==> src/rtl/axi_read_arbiter.sv <==
// AXI read-channel arbiter: decodes ARADDR per master, arbitrates per slave, and holds each route until RLAST.
// Define AXI_READ_ARB_RR_EN for per-slave round-robin; without it, the lowest master index wins.
module axi_read_arbiter #(
  parameter int NUM_M     = 3,
  parameter int NUM_S     = 6,
  parameter int MIDX_BITS = 2,
  parameter int SIDX_BITS = 3
) (
  input  logic                            clk,
  input  logic                            rst,
  input  logic [NUM_M-1:0]                ARVALID_M,
  input  logic [NUM_M-1:0][31:0]          ARADDR_M,
  input  logic [NUM_S+1:0]                ARREADY_S,
  input  logic [NUM_S+1:0]                RVALID_S,
  input  logic [NUM_S+1:0]                RLAST_S,
  input  logic [NUM_M:0]                  RREADY_M,
  output logic [NUM_S:0][MIDX_BITS-1:0]   SRIdx,
  output logic [NUM_M-1:0][SIDX_BITS-1:0] MRIdx,
  output logic [NUM_M-1:0]                busy_o
);

  localparam logic [MIDX_BITS-1:0] IDLE_M = MIDX_BITS'(NUM_M);
  localparam logic [SIDX_BITS-1:0] IDLE_S = SIDX_BITS'(NUM_S + 1);

  typedef enum logic [1:0] {ST_IDLE = 2'd0, ST_AR_BUSY = 2'd1, ST_R_BUSY = 2'd2} state_t;

  state_t                          state_r     [NUM_M];
  state_t                          state_nxt_s [NUM_M];
  logic [NUM_S:0]                  slave_busy_r;
  logic [NUM_S:0]                  slave_busy_nxt_s;
  logic [NUM_S:0][MIDX_BITS-1:0]   sridx_nxt_s;
  logic [NUM_M-1:0][SIDX_BITS-1:0] mridx_nxt_s;
  logic [NUM_M-1:0][SIDX_BITS-1:0] target_s;
  logic [NUM_M-1:0]                ar_done_s;
  logic [NUM_M-1:0]                release_s;
  logic [NUM_M-1:0]                grant_m_s;
  logic [NUM_S:0][NUM_M-1:0]       req_s;
  logic [NUM_S:0]                  gnt_found_s;
  logic [NUM_S:0][MIDX_BITS-1:0]   gnt_win_s;
  logic [NUM_S:0]                  release_slv_s;
  logic [NUM_M-1:0][15:0]          addr_lo_unused_s;
  logic                            rready_idle_unused_s;
`ifdef AXI_READ_ARB_RR_EN
  logic [NUM_S:0][MIDX_BITS-1:0]   rr_r;
  logic [NUM_S:0][MIDX_BITS-1:0]   rr_nxt_s;
`endif

  // First requester found scanning from start, wrapping modulo NUM_M; returns {found, winner}.
  function automatic logic [MIDX_BITS:0] pick(input logic [NUM_M-1:0] req, input int start);
    logic                 found;
    logic [MIDX_BITS-1:0] win;
    int                   c;
    found = 1'b0;
    win   = {MIDX_BITS{1'b0}};
    for (int k = 0; k < NUM_M; k++) begin
      c     = (start + k) % NUM_M;
      win   = (!found && req[c]) ? MIDX_BITS'(c) : win;
      found = found | req[c];
    end
    return {found, win};
  endfunction

  assign rready_idle_unused_s = RREADY_M[NUM_M];

  // Address decode and per-master handshake detection on the locked route.
  always_comb begin
    for (int m = 0; m < NUM_M; m++) begin
      addr_lo_unused_s[m] = ARADDR_M[m][15:0];
      if (ARADDR_M[m][31:16] < 16'(NUM_S)) begin
        target_s[m] = SIDX_BITS'(ARADDR_M[m][31:16]) + SIDX_BITS'(1);
      end else begin
        target_s[m] = {SIDX_BITS{1'b0}};
      end
      ar_done_s[m] = (state_r[m] == ST_AR_BUSY) && ARVALID_M[m] && ARREADY_S[MRIdx[m]];
      release_s[m] = (state_r[m] == ST_R_BUSY) && RVALID_S[MRIdx[m]] && RREADY_M[m]
                     && RLAST_S[MRIdx[m]];
    end
  end

  // Per-slave candidate collection and winner selection.
  always_comb begin
    req_s         = {((NUM_S+1)*NUM_M){1'b0}};
    gnt_found_s   = {(NUM_S+1){1'b0}};
    gnt_win_s     = {((NUM_S+1)*MIDX_BITS){1'b0}};
    release_slv_s = {(NUM_S+1){1'b0}};
    for (int s = 0; s <= NUM_S; s++) begin
      for (int m = 0; m < NUM_M; m++) begin
        req_s[s][m] = !slave_busy_r[s] && (state_r[m] == ST_IDLE) && ARVALID_M[m]
                      && (target_s[m] == SIDX_BITS'(s));
        release_slv_s[s] = release_slv_s[s] | (release_s[m] && (MRIdx[m] == SIDX_BITS'(s)));
      end
`ifdef AXI_READ_ARB_RR_EN
      {gnt_found_s[s], gnt_win_s[s]} = pick(req_s[s], int'(rr_r[s]));
`else
      {gnt_found_s[s], gnt_win_s[s]} = pick(req_s[s], 0);
`endif
    end
    for (int m = 0; m < NUM_M; m++) begin
      grant_m_s[m] = gnt_found_s[target_s[m]] && (gnt_win_s[target_s[m]] == MIDX_BITS'(m));
    end
  end

  // Next-state for master FSMs, route indices and slave locks.
  always_comb begin
    sridx_nxt_s      = SRIdx;
    mridx_nxt_s      = MRIdx;
    slave_busy_nxt_s = slave_busy_r;
    for (int m = 0; m < NUM_M; m++) begin
      state_nxt_s[m] = state_r[m];
      case (state_r[m])
        ST_IDLE: begin
          if (grant_m_s[m]) begin
            state_nxt_s[m] = ST_AR_BUSY;
            mridx_nxt_s[m] = target_s[m];
          end else begin
            state_nxt_s[m] = ST_IDLE;
          end
        end
        ST_AR_BUSY: begin
          if (ar_done_s[m]) begin
            state_nxt_s[m] = ST_R_BUSY;
          end else begin
            state_nxt_s[m] = ST_AR_BUSY;
          end
        end
        ST_R_BUSY: begin
          if (release_s[m]) begin
            state_nxt_s[m] = ST_IDLE;
            mridx_nxt_s[m] = IDLE_S;
          end else begin
            state_nxt_s[m] = ST_R_BUSY;
          end
        end
        default: begin
          state_nxt_s[m] = ST_IDLE;
          mridx_nxt_s[m] = IDLE_S;
        end
      endcase
    end
    // A slave is never released and granted together: its lock masks all candidates.
    for (int s = 0; s <= NUM_S; s++) begin
      if (release_slv_s[s]) begin
        slave_busy_nxt_s[s] = 1'b0;
        sridx_nxt_s[s]      = IDLE_M;
      end else if (gnt_found_s[s]) begin
        slave_busy_nxt_s[s] = 1'b1;
        sridx_nxt_s[s]      = gnt_win_s[s];
      end else begin
        slave_busy_nxt_s[s] = slave_busy_r[s];
        sridx_nxt_s[s]      = SRIdx[s];
      end
    end
  end

  // State, route and lock registers.
  always_ff @(posedge clk or posedge rst) begin
    if (rst) begin
      for (int m = 0; m < NUM_M; m++) begin
        state_r[m] <= ST_IDLE;
      end
      SRIdx        <= {(NUM_S+1){IDLE_M}};
      MRIdx        <= {NUM_M{IDLE_S}};
      slave_busy_r <= {(NUM_S+1){1'b0}};
      busy_o       <= {NUM_M{1'b0}};
    end else begin
      for (int m = 0; m < NUM_M; m++) begin
        state_r[m] <= state_nxt_s[m];
        busy_o[m]  <= (state_nxt_s[m] != ST_IDLE);
      end
      SRIdx        <= sridx_nxt_s;
      MRIdx        <= mridx_nxt_s;
      slave_busy_r <= slave_busy_nxt_s;
    end
  end

`ifdef AXI_READ_ARB_RR_EN
  // Round-robin pointers advance past each slave's latest winner.
  always_comb begin
    for (int s = 0; s <= NUM_S; s++) begin
      rr_nxt_s[s] = gnt_found_s[s] ? MIDX_BITS'((int'(gnt_win_s[s]) + 1) % NUM_M) : rr_r[s];
    end
  end

  // Round-robin pointer registers.
  always_ff @(posedge clk or posedge rst) begin
    if (rst) begin
      rr_r <= {((NUM_S+1)*MIDX_BITS){1'b0}};
    end else begin
      rr_r <= rr_nxt_s;
    end
  end
`endif

endmodule
==> config.mk <==
export PLATFORM = ihp-sg13g2
export DESIGN_NAME = axi_read_arbiter
export DESIGN_NICKNAME = d
export VERILOG_FILES = /design/src/rtl/axi_read_arbiter.sv
export SDC_FILE = /design/constraint.sdc
export NUM_CORES = 1
export LEC_CHECK = 0
export BUFFER_PORTS_ARGS = -buffer_cell sg13g2_buf_4
export CORE_ASPECT_RATIO = 1.1
export CORE_UTILIZATION = 55
export DETAILED_ROUTE_END_ITERATION = 10
export GPL_TIMING_DRIVEN = 0
export PLACE_DENSITY = 0.89
export SYNTH_ARGS = -nofsm -noshare
export SYNTH_HDL_FRONTEND = slang
export SYNTH_SLANG_ARGS = --single-unit
==> constraint.sdc <==
create_clock -name clk -period 2.64 [get_ports clk]
set_input_delay 0.132 -clock clk [delete_from_list [all_inputs] [get_ports clk]]
set_output_delay 0.132 -clock clk [all_outputs]
set_load 0.02 [all_outputs]
### Yosys cells after proc, flatten, opt, wreduce, memory -nomap -nowiden

Cells that the tools add are included.

| storage, ports and cells | value |
|---|---|
| input port bits | 129 |
| register bits | 39 |
| logic and storage cells | 370 |

| cells by class | value |
|---|---|
| $lt $le $gt $ge | 9 |
| $add $sub $neg | 3 |
| bitwise gates (word level) | 31 |
| equal/unequal tests | 50 |
| muxes and demuxes | 96 |
| reduce and logical (&&, ||, !) cells | 160 |

Operators by type and width:

| cell | number |
|---|---|
| $logic_and A1 B1 Y1 | 116 |
| $mux W2 | 30 |
| $eq A3 B3 Y1 const B | 18 |
| $lt A16 B3 Y1 const B | 3 |
| $bmux W1 S3 | 12 |
| $eq A3 B2 Y1 const B | 12 |
| $mux W1 | 36 |
| $or A1 B1 Y1 | 28 |
| $mux W3 | 9 |
| $pmux W3 S3 | 3 |
| $lt A3 B4 Y1 const B | 6 |
| $logic_not A1 Y1 | 21 |
| $reduce_bool A2 Y1 | 10 |
| $bmux W2 S3 | 3 |
| $eq A3 B1 Y1 const B | 6 |
| $logic_not A3 Y1 | 6 |
| $pmux W2 S3 | 3 |
| $ne A2 B2 Y1 const B | 6 |
| $add A3 B1 Y3 const B | 3 |
| $reduce_and A3 Y1 | 3 |
| $eq A2 B1 Y1 const B | 4 |
| $eq A2 B2 Y1 const B | 4 |
| $logic_not A2 Y1 | 4 |
| $not A1 Y1 | 3 |

### Longest topological paths before layout

Gate-level depths: netlist of the first run.

| logic depth | value |
|---|---|
| depth after elaboration | 15 |
| gate-level depth with buffers | 12 |
| depth with buffers taken out | 8 |

### Least setup slack after synthesis of the first run

No wires, ideal clock.

| timing path | value |
|---|---|
| path kind | input-to-reg |
| start point | input port ARADDR_M[59] (netlist name) |
| end point | register MRIdx[6] (netlist name) |
| stages on the path | 10 |
| data arrival time | 1.471 ns |
| path slack | 1.051 ns |
| cell sequence | nor4_1 nand3_1 buf_1 buf_4 nor4_1 nor2_1 a221oi_1 nand3_1 o21ai_1 a21o_1 |

| between the ends | value |
|---|---|
| longest elaborated chain between the ends | 14 |

Ends and longest elaborated chain:

| what | line | RTL |
|---|---|---|
| start, declared | 12 | `input logic [NUM_M-1:0][31:0] ARADDR_M,` |
| $lt A16 B3 Y1 (*) | 69 | `if (ARADDR_M[m][31:16] < 16'(NUM_S)) begin` |
| $mux W3 (*) | 69 |  |
| $eq A3 B1 Y1, or another cell as far along | 89 | `&& (target_s[m] == SIDX_BITS'(s));` |
| $logic_and A1 B1 Y1 | 89 |  |
| $or A1 B1 Y1 | 58 | `found = found \| req[c];` |
| $logic_not A1 Y1 | 57 | `win = (!found && req[c]) ? MIDX_BITS'(c) : win;` |
| $logic_and A1 B1 Y1 | 57 |  |
| $mux W2 | 57 |  |
| $bmux W2 S3 | 99 | `grant_m_s[m] = gnt_found_s[target_s[m]] && (gnt_win_s[target_s[m]] == MIDX_BITS'(m));` |
| $mux W2 (not written as such) | 99 |  |
| $eq A2 B2 Y1 | 99 |  |
| $logic_and A1 B1 Y1 (*) | 99 |  |
| $ne A2 B2 Y1 (no line) (*) | n/a |  |
| $reduce_and A3 Y1 (no line) (*) | n/a |  |
| end signal, assigned | 162 | `MRIdx <= {NUM_M{IDLE_S}};` |
| end signal, assigned | 171 | `MRIdx <= mridx_nxt_s;` |
| end, declared | 18 | `output logic [NUM_M-1:0][SIDX_BITS-1:0] MRIdx,` |

Every way passes the cells marked *; elsewhere a longest branch is shown, timed or not. The select of a mux whose other input is x is not followed.
A chain may end at the register's enable or synchronous reset.

### Final worst setup path of the first run

| timing path | value |
|---|---|
| start point | register state_r[5] (netlist name) |
| end point | register MRIdx[6] (netlist name) |

| between the ends | value |
|---|---|
| longest elaborated chain between the ends | 14 |

Ends and longest elaborated chain:

| what | line | RTL |
|---|---|---|
| start, declared | 27 | `state_t state_r [NUM_M];` |
| start signal, assigned by index | 167 | `state_r[m] <= state_nxt_s[m];` |
| $logic_not A2 Y1 (*) | 88 | `req_s[s][m] = !slave_busy_r[s] && (state_r[m] == ST_IDLE) && ARVALID_M[m]` |
| $logic_and A1 B1 Y1 (2 in a row) | 88 |  |
| $logic_and A1 B1 Y1 | 89 |  |
| $logic_not A1 Y1 or $or A1 B1 Y1 (tied branches) | 57, 58 |  |
| $logic_and A1 B1 Y1 or $logic_not A1 Y1 (tied branches) | 57 |  |
| $mux W1 or $logic_and A1 B1 Y1 (tied branches) | 57 |  |
| $mux W2 | 57 |  |
| $bmux W2 S3 | 99 |  |
| $mux W2 (not written as such) | 99 |  |
| $eq A2 B2 Y1 | 99 |  |
| $logic_and A1 B1 Y1 (*) | 99 |  |
| $ne A2 B2 Y1 (no line) (*) | n/a |  |
| $reduce_and A3 Y1 (no line) (*) | n/a |  |

Marks and branches as above.

==> results.txt, run 1 <==
----------------------------------------------------
[Timing]
  Post-layout minimum cycle time ... 2.09 ns
  Unrepaired setup endpoints after global routing ... false
  Final slew viol count ... 0
  Period utilisation layout ... 79.1%
  Number of max-fanout violations in the final report ... 0
  Maximum operating frequency ... 0.479 GHz
  Worst slew pin tran ... 0.425 ns
  Setup_tns ... 0 ns
  Worst hold margin ... 0.126 ns
  Final Hold Violating Endpoints ... 0
  Post-Route Skew ... 0.00629 ns
  Relative max-transition margin ... 83.0%
  Count of endpoints failing setup in the final report ... 0

[Critical path]
  CP Cell Sequence ... nor2_2 > nand2_1 > a21oi_1 > a21oi_1 > a221oi_1 > nand3_1 > o21ai_1 > a21o_1
  Slowest cell on the critical path ... sg13g2_a21oi_1
  Highest net fanout along the worst path ... 7
  Worst Path Required ... 2.75 ns
  Crit path arrival time ... 2.20 ns
  Kind of end point of the critical path ... register
  Largest stage delay on the critical path ... 0.31 ns
  CP startpoint kind ... register
  Cell mode on critical path ... sg13g2_a21oi_1
  Crit Path Category ... reg2reg

[Die]
  Well Taps ... 0
  Top-level port count ... 155
  Die area ... 19400 um2
  Initial core utilization ... 57.2%
  Std cell rows ... 28
  Total core area ... 10500 um2
  Die height ... 144 um
  DIE WIDTH ... 134 um

[GRT]
  Wire length of the first global-routing pass ... 24300 um
  Maximum number of pins on one net before global-route repair ... 9
  Via count of the first global-routing pass ... 3672
  Overflow left after global routing ... 0
  Number of antenna violations at the first check in global routing ... 0
  All-layer global routing usage ... 11.0%

[Logic synthesis]
  Area fraction of the dominant cell type after synthesis ... 31.9%
  Syn avg cell area ... 13.7 um2
  Post-synthesis register bit count ... 39
  Total nets after synthesis ... 565
  Sequential share of the synthesized area ... 31.9%
  Post-synthesis cell area ... 5990 um2
  Cell type contributing the most total cell area after synthesis ... sg13g2_dfrbpq_1
  Dominant cells by area after synthesis ... sg13g2_dfrbpq_1 (32%), sg13g2_mux4_1 (7.6%), sg13g2_nand2_1 (5.5%)
  Number of instances in the synthesized netlist ... 436
  Warnings, synthesis ... 1
  Most used DFF post-synth ... sg13g2_dfrbpq_1
  Number of distinct library cells after synthesis ... 34

[Drt]
  Post-route DRC violation count ... 0
  Total detailed-routing wirelength ... 15600 um
  1st-iter DRT viols ... 375
  Number of nets with antenna violations after routing ... 0
  Total via count in the routed design ... 3701
  Routed length per instance ... 28.0 um
  DRT Pass-1 Iters ... 4
  Via-per-instance ratio ... 6.67

[Final layout]
  Fraction of final layout cells sized beyond drive strength 1 ... 22.3%
  Antenna cells ... 0
  Most common library cell in the layout ignoring fill and taps ... sg13g2_buf_4
  Commonest cells after routing, fill and taps aside ... sg13g2_buf_4 (110), sg13g2_nand2_1 (45), sg13g2_dfrbpq_1 (39)
  Post-layout util ... 73.0%
  Post-layout net count ... 685
  Area growth from synthesis to layout ... 27.5%

[Clock tree]
  Clock Tree Root ... sg13g2_buf_4
  Insertion delay of the later-clocked pin in the worst-skew pair ... 0.23 ns
  Clock Pin Slew Worst Setup and Hold Paths ... 0.04 ns
  Count of H-tree levels built during CTS ... 3
  Post CTS Setup Buffer Count ... 0
  Clock net sink count ... 39
  Hold-fix buffer count after cts ... 0
  TritonCTS clock tree ... built
  Clock Path Buffers ... 2
  Quantity of gates resized following cts ... 0
  Number of buffers inserted during clock tree synthesis ... 9

[Worst hold path]
  Hold Path Class ... in2reg

[Job]
  Max-cap violation count ... 0

[Pwr]
  IR drop worst, VDD ... 2.42 mV
  Leakage Power ... 230 nW
  Cell area power density ... 311 nW/um2

[Place]
  Routability cong. ... 0.581
  Final HPWL from detailed placement ... 13100 um
  Number of buffer cells added on primary ports ... 99

[Run status]
  Outcome ... completed

----------------------------------------------------
## registers in the layout (all words and copies together), names as in the netlist
register / cells
state_r: 6
slave_busy_r: 7
busy_o: 3
MRIdx: 9
SRIdx: 14
## final timing paths
kind                       cells past startpoint          from  slack, ns              end
min reg2reg                                    2      SRIdx[1]       0.31         SRIdx[1]
min in group asynchronous                      3           rst       0.31  slave_busy_r[3]
max reg2reg                                    8    state_r[5]       0.55         MRIdx[6]
max in group asynchronous                      5           rst       1.77  slave_busy_r[0]
min                                            3  ARVALID_M[1]       0.13       state_r[3]
max                                            8    state_r[5]       0.55         MRIdx[6]
## critical path: cells and delay by family, from the launching register on
kind	cells	cell delay, ns
simple gates	3	0.61
flops	1	0.23
compound gates	5	1.14
## metrics by stage
step | total power [mW] | instances | cell area (um2) | setup slack (ns)
2_1_floorplan | 1.75 | 436 | 5990 | 1.05
3_3_place_gp | 2.07 | 535 | 7430 | 0.599
3_5_place_dp | 2.11 | 545 | 7500 | 0.474
4_1_cts | 2.38 | 555 | 7640 | 0.567
5_1_grt | 2.49 | 555 | 7640 | 0.320
6_report | 2.38 | 555 | 7640 | 0.551
## power by group
group | internal (mW) | switching (mW)
combinational | 0.516 | 0.497
sequential | 1.02 | 0.0743
clock | 0.126 | 0.138
total | 1.67 | 0.710
## kinds of logic (layout without fill, tap and decap cells)
logic type	after synthesis	count (layout)	synth area share, %
xor+xnor	3	3	0.727
buf+inv	60	179	6.51
simple gates	230	230	36.4
compound gates	85	85	14.7
mux	19	19	9.76
flops	39	39	31.9
## final cells by class
class                      instances  area, um2
clock buffer                       9        131
multi-input combinational        337       3690
fill                             488       2830
buffer                            23        189
sequential                        39       1910
inverter                          37        201
timing repair buffer             109       1510
clock inverter                     1       5.44
## cells in the mapped netlist, types with 12 or more instances
cell             instances
sg13g2_inv_1            37
sg13g2_nor3_1           16
sg13g2_nand3_1          20
sg13g2_mux4_1           12
sg13g2_nand2_1          45
sg13g2_a21oi_1          23
sg13g2_o21ai_1          30
sg13g2_or2_1            13
sg13g2_and2_1           20
sg13g2_nor2_1           35
sg13g2_buf_1            17
sg13g2_a21o_1           12
sg13g2_nor2b_1          15
sg13g2_dfrbpq_1         39
sg13g2_nor4_1           13
## metal layers
metal / wire length [um] / vias up / global-route usage (%)
Metal3: 6390 / 201 / 15.9
Metal4: 1290 / 6 / 1.10
Metal5: 12 / - / 0
Metal2: 7860 / 1658 / 28.2
Metal1: - / 1836 / -
Power figures use the tool's default switching activity.
==> run 2: changes to the inputs <==
--- a/config.mk
+++ b/config.mk
@@ -7,10 +7,10 @@
 export LEC_CHECK = 0
 export BUFFER_PORTS_ARGS = -buffer_cell sg13g2_buf_4
 export CORE_ASPECT_RATIO = 1.1
-export CORE_UTILIZATION = 55
+export CORE_UTILIZATION = 51
 export DETAILED_ROUTE_END_ITERATION = 10
 export GPL_TIMING_DRIVEN = 0
-export PLACE_DENSITY = 0.89
+export PLACE_DENSITY = 0.84
 export SYNTH_ARGS = -nofsm -noshare
 export SYNTH_HDL_FRONTEND = slang
 export SYNTH_SLANG_ARGS = --single-unit
==> constraint.sdc (replaced) <==
create_clock -name clk -period 2.2 [get_ports clk]
set_input_delay 0.11 -clock clk [delete_from_list [all_inputs] [get_ports clk]]
set_output_delay 0.11 -clock clk [all_outputs]
set_load 0.02 [all_outputs]
==> results.txt, run 2 (synthesis results as in run 1) <==
----------------------------------------------------
[Run status]
  Outcome ... completed

[Timing]
  Number of max-fanout violations in the final report ... 0
  Post-layout minimum cycle time ... 1.94 ns
  Unrepaired setup endpoints after global routing ... false
  Maximum operating frequency ... 0.514 GHz
  Post-Route Skew ... 0.00543 ns
  Final slew viol count ... 0
  Relative max-transition margin ... 81.0%
  Worst Slack Setup Final ... 0.255 ns
  Setup_tns ... 0 ns
  Period utilisation layout ... 88.4%
  Worst hold margin ... 0.0965 ns
  Final Hold Violating Endpoints ... 0
  Worst slew pin tran ... 0.476 ns
  Count of endpoints failing setup in the final report ... 0

[Final layout]
  Flip-flop count of the largest register after layout ... 14
  Antenna cells ... 0
  Cell area after layout ... 7650 um2
  Fraction of final layout cells sized beyond drive strength 1 ... 22.7%
  Register containing the most flip-flops in the final layout ... SRIdx
  Commonest cells after routing, fill and taps aside ... sg13g2_buf_4 (110), sg13g2_nand2_1 (45), sg13g2_dfrbpq_1 (39)
  Post-layout net count ... 685
  Most common library cell in the layout ignoring fill and taps ... sg13g2_buf_4
  Largest registers ... SRIdx x14, MRIdx x9, slave_busy_r x7
  Post-route insts no fill ... 555
  Post-layout util ... 68.0%
  Number of fill cells ... 582
  Area growth from synthesis to layout ... 27.7%

[Drt]
  DRT Pass-1 Iters ... 4
  Total detailed-routing wirelength ... 15800 um
  Post-route DRC violation count ... 0
  Routed length per instance ... 28.4 um
  Total via count in the routed design ... 3745
  Number of nets with antenna violations after routing ... 0
  Via-per-instance ratio ... 6.75
  1st-iter DRT viols ... 301

[Pwr]
  Leakage Power ... 272 nW
  Cell area power density ... 371 nW/um2
  Clock share of power ... 11.3%
  Comb power frac ... 42.5%
  Design internal power ... 2.00 mW
  Share of power burned in registers ... 46.2%
  Power after layout ... 2.84 mW
  IR drop worst, VDD ... 6.42 mV
  Switching power share of the total ... 29.7%
  Switching power ... 0.843 mW

[Place]
  Total placed cells including tap cells ... 545
  Number of buffer cells added on primary ports ... 99
  Final HPWL from detailed placement ... 13300 um
  DP Area ... 7500 um2
  Routability cong. ... 0.567
  Pre-CTS setup slack ... 0.148 ns

[Job]
  Max-cap violation count ... 0

[Clock tree]
  Clock Path Buffers ... 2
  Post CTS Setup Buffer Count ... 0
  TritonCTS clock tree ... built
  Count of H-tree levels built during CTS ... 3
  Number of buffers inserted during clock tree synthesis ... 9
  Clock Tree Root ... sg13g2_buf_4
  Clock net sink count ... 39
  Insertion delay of the later-clocked pin in the worst-skew pair ... 0.23 ns
  Clock Pin Slew Worst Setup and Hold Paths ... 0.04 ns

[Worst hold path]
  Hold Path Class ... in2reg
  Worst Hold Depth ... 3

[Die]
  Well Taps ... 0
  Initial core utilization ... 53.2%
  Total core area ... 11300 um2
  Top-level port count ... 155
  DIE WIDTH ... 138 um
  Std cell rows ... 29
  Die area ... 20600 um2
  Die height ... 149 um

[Critical path]
  Crit path arrival time ... 2.06 ns
  Highest net fanout along the worst path ... 7
  CP startpoint kind ... register
  R2R depth ... 8
  Crit Path Category ... reg2reg
  Setup slack of the most critical reg-to-reg path ... 0.26 ns
  Worst Path Required ... 2.32 ns
  Kind of end point of the critical path ... register

[GRT]
  All-layer global routing usage ... 10.6%
  Number of antenna violations at the first check in global routing ... 0
  Maximum number of pins on one net before global-route repair ... 9
  Via count of the first global-routing pass ... 3668
  Wire length of the first global-routing pass ... 24600 um
  Overflow left after global routing ... 0

----------------------------------------------------
[run 2: layer usage]
metal | vias to the layer above | routed length (um) | GRT usage, %
Metal5 | - | 34 | 0
Metal3 | 192 | 6620 | 15.2
Metal4 | 5 | 1190 | 1.02
Metal1 | 1844 | - | -
Metal2 | 1704 | 7940 | 28.4
[run 2: path summary, 6_finish.rpt]
path                                    from              end
min in group asynchronous                rst  slave_busy_r[5]
worst max register to register    state_r[5]         MRIdx[8]
worst min register to register      SRIdx[9]         SRIdx[9]
worst max-delay path              state_r[5]         MRIdx[8]
max in group asynchronous                rst         MRIdx[5]
worst min-delay path            ARVALID_M[0]       state_r[5]
[run 2: cell type report]
cell class	count	area (um2)	share of cell area, %
multi-input combinational	337	3710	48.4
sequential	39	1910	25.0
timing repair buffer	109	1510	19.7
inverter	37	201	2.63
buffer	23	189	2.47
clock buffer	9	131	1.71
clock inverter	1	5.44	0.0711
[run 2: critical path: stages (launching register included)]
cell	delay, ns
sg13g2_dfrbpq_1	0.23
sg13g2_nor2_2	0.14
sg13g2_nand2_1	0.24
sg13g2_nor2_1	0.24
sg13g2_a22oi_1	0.19
sg13g2_a221oi_1	0.19
sg13g2_nand3_1	0.24
sg13g2_o21ai_1	0.21
sg13g2_a21o_1	0.15
[run 2: power groups by stage]
| stage | logic, mW | registers, mW | clock network (mW) |
|---|---|---|---|
| after floorplan | 0.785 | 1.31 | 0 |
| after global placement | 1.17 | 1.32 | 0 |
| after detailed placement | 1.20 | 1.33 | 0 |
| after CTS | 1.20 | 1.32 | 0.326 |
| after global routing | 1.31 | 1.33 | 0.352 |
| final | 1.21 | 1.31 | 0.320 |
[run 2: what timing repair did]
action | in CTS | in global routing
resized for setup | 0 | 2
hold endpoints to repair | 0 | 0
hold buffers | 0 | 0
endpoints found under the setup margin | 0 | 3
